<file path="src/rtl/xmm_write_arbiter.sv">
// Round-robin write-back arbiter for the XMM register file with a registered write port.
// Define XMM_WB_SCOREBOARD_EN to compile in the pending-write scoreboard and reserve_conflict.
module xmm_write_arbiter #(
    parameter int unsigned NUM_REQ = 3,
    parameter int unsigned DATA_W  = 64
) (
    input  logic                      clk,
    input  logic                      reset,
    input  logic [NUM_REQ-1:0]        req_valid,
    input  logic [NUM_REQ*5-1:0]      req_addr,
    input  logic [NUM_REQ*DATA_W-1:0] req_data,
    output logic [NUM_REQ-1:0]        req_ready,
    input  logic                      reserve_valid,
    input  logic [4:0]                reserve_addr,
    output logic [31:0]               busy,
    output logic                      reserve_conflict,
    output logic                      rf_should_write,
    output logic [4:0]                rf_write_addr,
    output logic [DATA_W-1:0]         rf_write_data
);

    localparam int unsigned PtrW = $clog2(NUM_REQ);
    localparam logic [NUM_REQ-1:0] One = NUM_REQ'(1);

    logic [PtrW-1:0]      ptr_q, ptr_d;
    logic [2*NUM_REQ-1:0] valid_dbl, valid_rot, grant_dbl;
    logic [NUM_REQ-1:0]   valid_rot_n, first_rot;
    logic                 xfer;
    logic [4:0]           sel_addr;
    logic [DATA_W-1:0]    sel_data;

    // Rotate so ptr sits at bit 0, isolate the lowest valid bit, rotate back.
    assign valid_dbl   = {req_valid, req_valid};
    assign valid_rot   = valid_dbl >> ptr_q;
    assign valid_rot_n = valid_rot[NUM_REQ-1:0];
    assign first_rot   = valid_rot_n & (~valid_rot_n + One);
    assign grant_dbl   = {first_rot, first_rot} << ptr_q;
    assign req_ready   = grant_dbl[2*NUM_REQ-1:NUM_REQ];

    always_comb begin
        xfer     = 1'b0;
        sel_addr = '0;
        sel_data = '0;
        ptr_d    = ptr_q;
        for (int i = 0; i < NUM_REQ; i++) begin
            if (req_ready[i]) begin
                xfer     = 1'b1;
                sel_addr = req_addr[5*i +: 5];
                sel_data = req_data[DATA_W*i +: DATA_W];
                ptr_d    = PtrW'((i + 1) % NUM_REQ);
            end
        end
    end

    // Writes to register 0 are acknowledged but never reach the register file.
    always_ff @(posedge clk or posedge reset) begin
        if (reset) begin
            ptr_q           <= '0;
            rf_should_write <= 1'b0;
            rf_write_addr   <= '0;
            rf_write_data   <= '0;
        end else begin
            ptr_q           <= ptr_d;
            rf_should_write <= xfer && (sel_addr != 5'd0);
            if (xfer && (sel_addr != 5'd0)) begin
                rf_write_addr <= sel_addr;
                rf_write_data <= sel_data;
            end
        end
    end

`ifdef XMM_WB_SCOREBOARD_EN
    logic [31:0] busy_q, busy_d;
    logic        conflict_q, conflict_d;
    logic        res_hit, clr_hit;

    always_comb begin
        busy_d     = busy_q;
        res_hit    = reserve_valid && (reserve_addr != 5'd0);
        clr_hit    = rf_should_write && (rf_write_addr == reserve_addr);
        conflict_d = conflict_q | (res_hit & busy_q[reserve_addr] & ~clr_hit);
        if (rf_should_write) begin
            busy_d[rf_write_addr] = 1'b0;
        end
        // Set after clear so a same-edge re-reserve keeps the register busy.
        if (res_hit) begin
            busy_d[reserve_addr] = 1'b1;
        end
        busy_d[0] = 1'b0;
    end

    always_ff @(posedge clk or posedge reset) begin
        if (reset) begin
            busy_q     <= '0;
            conflict_q <= 1'b0;
        end else begin
            busy_q     <= busy_d;
            conflict_q <= conflict_d;
        end
    end

    assign busy             = busy_q;
    assign reserve_conflict = conflict_q;
`else
    logic unused_reserve;
    assign unused_reserve   = ^{reserve_valid, reserve_addr};
    assign busy             = '0;
    assign reserve_conflict = 1'b0;
`endif

endmodule
</file>
<file path="config.mk">
export PLATFORM = asap7
export DESIGN_NAME = xmm_write_arbiter
export DESIGN_NICKNAME = d
export VERILOG_FILES = /design/src/rtl/xmm_write_arbiter.sv
export SDC_FILE = /design/constraint.sdc
export NUM_CORES = 1
export LEC_CHECK = 0
export BUFFER_PORTS_ARGS = -buffer_cell BUFx3_ASAP7_75t_R
export CAP_MARGIN = 20
export CORE_MARGIN = 1.5
export CORE_UTILIZATION = 48
export CORNER = BC
export DETAILED_ROUTE_END_ITERATION = 16
export PLACE_DENSITY_LB_ADDON = 0.25
export SETUP_SLACK_MARGIN = 30.0
export SYNTH_ARGS = -nofsm -noshare
export SYNTH_HDL_FRONTEND = slang
export SYNTH_SLANG_ARGS = --single-unit
</file>
<file path="constraint.sdc">
# times in ps, capacitances in fF
create_clock -name clk -period 380 [get_ports clk]
set_input_delay 19 -clock clk [delete_from_list [all_inputs] [get_ports clk]]
set_output_delay 19 -clock clk [all_outputs]
set_load 1 [all_outputs]
</file>
Word level (Yosys, flattened, before mapping) --
Cells that the tools add are included.
Storage, ports and cells: flip-flop bits (word level) 72, input bits 218, output and inout port bits 106, logic and storage cells 24
Operators by class: $add $sub $neg 1, shift-type cells 2, multiplexer cells 12, bitwise operators 2, reductions and logical operators 3
Operator list (count):
- $mux W64 | 3
- $mux W5 | 3
- $mux W2 | 3
- $shl A6 B2 Y6 | 1
- $shr A6 B2 Y3 | 1
- $reduce_bool A5 Y1 | 1
- $add A3 B1 Y3 const B | 1
- $and A3 B3 Y3 | 1
- $mux W1 | 3
- $not A3 Y3 | 1
- $reduce_bool A3 Y1 | 1
- $logic_and A1 B1 Y1 | 1

Longest topological paths before layout --
Gate-level depths: netlist (run 1).
word-level depth 10, gate-level depth with buffers 10, gate-level depth less buffers 7

Worst setup path before layout (run 1) --
No wires, ideal clock.
kind register -> register, start register ptr_q[0], end register rf_write_data[0], setup time 14.6 ps, arrival 238.5 ps, data required time 365.4 ps, path slack 126.8 ps, stages on the path, launching flop included 11, buffers on the path 3, clock period less this slack 253.2 ps, path through DFFASRHQNx1 -> INVx2 -> OR3x1 -> OA211x2 -> BUFx6f -> AOI221x1 -> AND5x2 -> BUFx6f -> BUFx6f -> OR2x2 -> OA21x2
Between the ends: word-level cells in the longest chain between the ends 10, elaborated cells on any way between the ends 16, those cells by class add/sub (1); shift (2); mux (9); bitwise (2); reduce/logical (2)
Ends and longest elaborated chain:
- from (decl) | line 25 | logic [PtrW-1:0] ptr_q, ptr_d;
- from (signal assigned) | line 63 | ptr_q <= ptr_d;
- $shr A6 B2 Y3 | line 34 | assign valid_rot = valid_dbl >> ptr_q;
- $not A3 Y3 | line 36 | assign first_rot = valid_rot_n & (~valid_rot_n + One);
- $add A3 B1 Y3 | line 36
- $and A3 B3 Y3 | line 36
- $shl A6 B2 Y6 (*) | line 37 | assign grant_dbl = {first_rot, first_rot} << ptr_q;
- $mux W5 (3 in a row) | line 46 | if (req_ready[i]) begin
- $reduce_bool A5 Y1 | line 65 | if (xfer && (sel_addr != 5'd0)) begin
- $logic_and A1 B1 Y1 | line 65
- to (signal assigned) | line 67 | rf_write_data <= sel_data;
- to (decl) | line 19 | output logic [DATA_W-1:0] rf_write_data
Every way passes the cells marked *; elsewhere a longest branch is shown, timed or not. A chain may end at the register's enable or synchronous reset.

Final worst setup path (run 1) --
start register ptr_q[0], end register rf_write_data[16]
The elaborated chain is that of the path after synthesis.

==> results.py, run 1 <==
metrics = {
    "synthesis": {
        "ys_ff_latch": 72,
        "synth_cell_type_count": 25,
        "synthCells": 447,
        "syn_area_per_cell_um2": 0.143,
        "synth_common_cells": "INVx1, DFFASRHQNx1, OA21x2, AO222x2, OR2x2",
        "synth_top_cell_by_area": "DFFASRHQNx1",
        "yosys.cell_count.top_type": "INVx1",
        "yosysTopAreaCellShare": 0.426,
        "ys_dominant_reg_cell": "DFFASRHQNx1",
        "ys_warn_count": 1,
        "synth_area_um2": 64.1,
        "synth_async_sr_flop_share": 1.00,
        "ys_top_cells_by_area": "DFFASRHQNx1, AO222x2, OA21x2",
        "synth-seq-area-share": 0.426,
    },
    "routing": {
        "viasPerCell": 6.69,
        "drc": 0,
        "wl_m4_um": 303,
        "routedWlPerCell_um": 2.27,
        "routedLengthm2_um": 629,
        "dr.pass1.iters": 4,
        "wl_m3_um": 891,
        "via_count": 5901,
        "antenna_left": 0,
        "drtIter0Drc": 111,
        "wirelength_um": 2000,
    },
    "setup_path": {
        "crit_type": "reg -> reg",
        "r2r_end": "rf_write_data[16]$_DFFE_PP0P_",
        "cp-endpoint": "rf_write_data[16]$_DFFE_PP0P_",
        "cp.required_ps": 411,
        "reg2reg_setup_slack_ps": 77,
        "worst_path_largest_cell_delay_ps": 56,
        "startpoint_type": "flip-flop",
        "critPathMaxFanout": 39,
        "path_cells": "INVx2, OR3x1, OA211x2, AOI221x1, AND5x2, BUFx3, OR2x2, OA21x2",
        "cp.arrival_ps": 335,
        "cp-end-kind": "flip-flop",
        "cp_slowest_cell": "DFFASRHQNx1",
        "worst_r2r_path_depth": 8,
        "worstSetupStartpoint": "ptr_q[0]$_DFFE_PP0P_",
        "r2r_start": "ptr_q[0]$_DFFE_PP0P_",
    },
    "timing": {
        "skew_ps": 2.82,
        "tns_ps": 0,
        "clock.fmax_mhz": 3300,
        "timing.final.crit_share": 0.798,
        "setup_slack_ps": 76.7,
        "slew_violations": 0,
        "final.min_clock_period_ps": 303,
        "setup_violations": 0,
        "max_slew.worst_pin.slew_ps": 123,
        "hold_viol": 0,
        "rsz0062_at_grt": "no",
        "relSlewSlack": 0.616,
        "hold_ws_ps": 3.05,
    },
    "power": {
        "clkPwrFrac": 0.140,
        "peakVddDrop_uv": 5040,
        "p_sw_uw": 439,
        "p_sw_frac": 0.311,
        "power_frac_seq": 0.315,
        "power.internal_uw": 973,
        "power_density_nw_per_um2": 15000,
        "p_leak_uw": 0.0491,
        "p_comb_frac": 0.545,
    },
    "hold_path": {
        "whs_path_depth": 3,
        "hold_path.class": "in -> reg",
    },
    "grt": {
        "grt_pass1_vias": 5767,
        "grt_usage": 0.110,
        "grt_overflow_total": 0,
        "grt_max_degree": 73,
        "grt_first_pass_wirelength_um": 2980,
    },
    "place": {
        "placed_area_um2": 90.8,
        "port_buffers": 284,
        "dp.final_hpwl_um": 1570,
        "place_congestion": 0.563,
        "post-place-ws_ps": 88.9,
    },
    "clocking": {
        "clk_latency_ps": 46,
        "postCtsSetupBuffers": 0,
        "htree_levels": 3,
        "cts_resized": 0,
        "clock_path_buffers": 2,
        "holdBufCountCts": 6,
        "cts_buffers": 9,
        "root_buffer": "BUFx4",
        "cts_sinks": 72,
        "cts_tree": "built",
        "path_clk_slew_ps": 17,
    },
    "floorplanning": {
        "fp-row-count": 42,
        "fp.dieW_um": 14.6,
        "ios": 324,
        "die_y_um": 14.6,
        "initial_utilization": 0.491,
        "dieArea_um2": 212,
        "core_um2": 130,
    },
    "layout": {
        "layout-area-overhead-vs-synth_pct": 46.5,
        "antennaDiodeCount": 0,
        "post_route_cells_drive_above_1_share": 0.657,
        "final_nets": 1011,
        "final_area_um2": 93.9,
        "nFillCells": 717,
    },
    "status": {
        "status": "finished, final reports clean",
    },
    "flow_run": {
        "cap_violations": 0,
    },
}
## stage by stage
step | util | cells | total power (uW)
after floorplan | - | 550 | 965
after global placement | 0.696 | 854 | 1210
after detailed placement | 0.696 | 854 | 1210
after CTS | 0.713 | 876 | 1410
after global routing | 0.720 | 882 | 1460
final | 0.720 | 882 | 1410
## worst min-delay path by stage
stage	start	slack, ps	end
2_1_floorplan	req_valid[1]	21	ptr_q[1]$_DFFE_PP0P_
3_3_place_gp	req_valid[1]	33	ptr_q[1]$_DFFE_PP0P_
3_5_place_dp	req_valid[1]	34	ptr_q[1]$_DFFE_PP0P_
4_1_cts	req_addr[10]	0.1	rf_write_addr[0]$_DFFE_PP0P_
5_1_grt	req_addr[1]	0.2	rf_write_addr[1]$_DFFE_PP0P_
6_report	req_addr[1]	3	rf_write_addr[1]$_DFFE_PP0P_
## sequential cells by signal (all words and copies together) (netlist names)
name / count
rf_write_addr: 5
rf_write_data: 64
ptr_q: 2
rf_should_write: 1
## worst max-delay path, delay by kind of cell (launching register included)
family,cells,cell delay [ps]
buffers and inverters,2,45
AOI/OAI and AO/OA,3,88
and+or+nand+nor,3,80
DFF,1,56
## power groups by stage
stage          sequential (uW)  clock, uW  combinational (uW)
6_report                   445        197                 770
5_1_grt                    450        208                 803
4_1_cts                    446        200                 768
3_5_place_dp               453          0                 761
3_3_place_gp               452          0                 754
2_1_floorplan              449          0                 516
## cells by family after synthesis
| family | share of synthesized area |
|---|---|
| AO/OA/AOI/OAI | 0.322 |
| AND/OR/NAND/NOR | 0.106 |
| adder cells (fa/ha/maj) | 0.00205 |
| buffers and inverters | 0.143 |
| other | 0.00136 |
| flip-flops | 0.426 |
## cell type report
type,instances,area (um^2),share of cell area
Clock inverter,2,0.146,0.00155
Sequential cell,72,27.3,0.291
Clock buffer,14,1.59,0.0169
Tie cell,105,4.59,0.0489
Timing Repair Buffer,303,26.9,0.286
Inverter,77,3.41,0.0363
Tap cell,84,2.45,0.0261
Multi-Input combinational cell,225,27.6,0.293
## layer usage
layer  up-vias  global-route usage  share of wire
M4         178              0.0576           0.15
M3         576               0.208           0.44
M1        2155                   -              -
M6           0                   0              0
M5           0              0.0596          0.090
M2        2992               0.219           0.31
M7           -                   0              0
## cell usage in the layout, fill, tap and decap left out, drive strengths merged
cell type / instances
AND2: 5
AND3: 1
AND5: 1
AO21: 6
AO22: 1
AO221: 4
AO222: 64
AO32: 1
AOI221: 6
BUF: 317
DFFASRHQN: 72
INV: 79
MAJ: 1
NAND2: 1
NOR2: 1
OA21: 66
OA211: 1
OR2: 64
OR3: 1
OR5: 1
TIEHI: 72
TIELO: 33
Note: power is estimated with default switching activity, not from simulation.
==> run 2: changes to the inputs <==
--- a/config.mk
+++ b/config.mk
@@ -8,7 +8,7 @@
 export BUFFER_PORTS_ARGS = -buffer_cell BUFx3_ASAP7_75t_R
 export CAP_MARGIN = 20
 export CORE_MARGIN = 1.5
-export CORE_UTILIZATION = 48
+export CORE_UTILIZATION = 41
 export CORNER = BC
 export DETAILED_ROUTE_END_ITERATION = 16
 export PLACE_DENSITY_LB_ADDON = 0.25
==> constraint.sdc (replaced) <==
# times in ps, capacitances in fF
create_clock -name clk -period 250 [get_ports clk]
set_input_delay 12.5 -clock clk [delete_from_list [all_inputs] [get_ports clk]]
set_output_delay 12.5 -clock clk [all_outputs]
set_load 1 [all_outputs]
==> run 2 against run 1 <==
Compared with the run above: the run now ends with negative hold slack, negative setup slack unresolved; die area up 13%; final cell count up 4.8%; sequential power up 52%; critical path type unchanged; highest routed layer unchanged.
==> results.py, run 2 (synthesis results as in run 1) <==
metrics = {
    "status": {
        "status": "finished, violations left",
        "violations": "negative hold slack, negative setup slack",
    },
    "timing": {
        "clock.fmax_mhz": 3700,
        "hold_ws_ps": -1.91,
        "hold_viol": 3,
        "rsz0062_at_grt": "yes",
        "setup_violations": 64,
        "setup_slack_ps": -20.0,
        "max_slew.worst_pin.slew_ps": 115,
        "relSlewSlack": 0.640,
        "slew_violations": 0,
        "timing.final.crit_share": 1.08,
        "skew_ps": 2.27,
        "final.min_clock_period_ps": 270,
    },
    "clocking": {
        "htree_levels": 3,
        "root_buffer": "BUFx4",
        "cts_sinks": 72,
        "cts_tree": "built",
        "cts_buffers": 9,
        "path_clk_slew_ps": 17,
        "clock_path_buffers": 2,
        "clk_latency_ps": 46,
    },
    "floorplanning": {
        "die_y_um": 15.5,
        "core_um2": 152,
        "ios": 324,
        "fp.dieW_um": 15.5,
        "fp-row-count": 45,
        "initial_utilization": 0.423,
        "dieArea_um2": 240,
    },
    "layout": {
        "layout_common_cells": "BUFx3, INVx1, DFFASRHQNx1, TIEHIx1, OA21x2",
        "post_route_cells_drive_above_1_share": 0.671,
        "top_regs": "rf_write_data (64), rf_write_addr (5), ptr_q (2)",
        "nFillCells": 745,
        "seq_area_um2": 27.3,
        "regMostFlops": "rf_write_data",
        "final_cells": 924,
        "layout-area-overhead-vs-synth_pct": 55.0,
        "antennaDiodeCount": 0,
        "multi_input_area_um2": 28.0,
        "layout_commonest_cell": "BUFx3",
        "largest_register_ffs": 64,
        "final_nets": 1047,
    },
    "hold_path": {
        "hold_path.class": "in -> async",
    },
    "setup_path": {
        "cp.arrival_ps": 312,
        "critPathMaxFanout": 41,
        "cp-end-kind": "flip-flop",
        "crit_type": "reg -> reg",
        "cp.required_ps": 292,
        "startpoint_type": "flip-flop",
    },
    "grt": {
        "grt_overflow_total": 0,
        "grt_pass1_vias": 6013,
        "grt_max_degree": 73,
        "grt_first_pass_wirelength_um": 3250,
        "grt_usage": 0.106,
    },
    "routing": {
        "wirelength_um": 2160,
        "drtIter0Drc": 122,
        "viasPerCell": 6.76,
        "routedWlPerCell_um": 2.34,
        "antenna_left": 0,
        "dr.pass1.iters": 4,
        "via_count": 6249,
        "drc": 0,
    },
    "flow_run": {
        "cap_violations": 0,
    },
    "power": {
        "power_density_nw_per_um2": 23000,
        "peakVddDrop_uv": 5640,
        "p_leak_uw": 0.0553,
    },
    "place": {
        "dp.cells": 873,
        "place_congestion": 0.562,
        "port_buffers": 284,
        "post-place-ws_ps": -10.7,
        "dp.final_hpwl_um": 1630,
    },
}
-- run 2: layout make-up --
type / instances / share of cell area
well taps: 90 / 0.0264
inverters: 77 / 0.0348
tie cells: 105 / 0.0462
multi-input cells: 227 / 0.282
flip-flops and latches: 72 / 0.275
clock inverters: 4 / 0.00308
clock buffers: 12 / 0.0151
repair buffers: 337 / 0.318
-- run 2: repair_timing --
action,CTS,global route
endpoints found under the hold margin,78,0
setup buffers,7,2
pin swaps,57,12
hold buffers,12,0
resized for setup,51,11
gates cloned,14,0
endpoints found under the setup margin,73,73
-- run 2: power by group --
group,total (uW),leakage [uW],internal [uW],switching (uW)
Combinational,1300,0.0455,788,508
Sequential,676,0.00837,625,51.3
Clock,313,0.00143,157,156
Total,2280,0.0553,1570,715
-- run 2: worst paths after layout --
check,start,to,slack [ps],cells past startpoint
min in group clk,req_valid[2],ptr_q[1]$_DFFE_PP0P_,4,4
hold / removal,reset,rf_write_data[4]$_DFFE_PP0P_,-2,4
max in group asynchronous,reset,rf_write_data[50]$_DFFE_PP0P_,220,4
setup / recovery,ptr_q[0]$_DFFE_PP0P_,rf_write_data[59]$_DFFE_PP0P_,-20,7
setup reg to reg,ptr_q[0]$_DFFE_PP0P_,rf_write_data[59]$_DFFE_PP0P_,-20,7
hold reg to reg,rf_write_addr[1]$_DFFE_PP0P_,rf_write_addr[1]$_DFFE_PP0P_,48,2
-- run 2: per-layer routing --
metal  GRT usage  wire length, um  up-vias
M1             -                -     2234
M6             0                0        0
M7             0                0        -
M4        0.0529              313      175
M5        0.0497              169        0
M3         0.199              943      591
M2         0.218              732     3249
-- run 2: critical path: stages (launching register included) --
cell,delay [ps]
DFFASRHQNx1,54
INVx2,9
OR3x1,24
OA211x2,38
BUFx4f,24
AO222x2,53
OR2x2,17
OA21x2,12
-- run 2: metrics by stage --
stage	instance area (um^2)	setup TNS [ps]	utilization	total power (uW)
2_1_floorplan	68.6	-41.8	-	1470
3_3_place_gp	92.4	-353	0.610	1860
3_5_place_dp	92.4	-554	0.610	1880
4_1_cts	98.8	-386	0.652	2280
5_1_grt	99.3	-971	0.655	2360
6_report	99.3	-734	0.655	2280
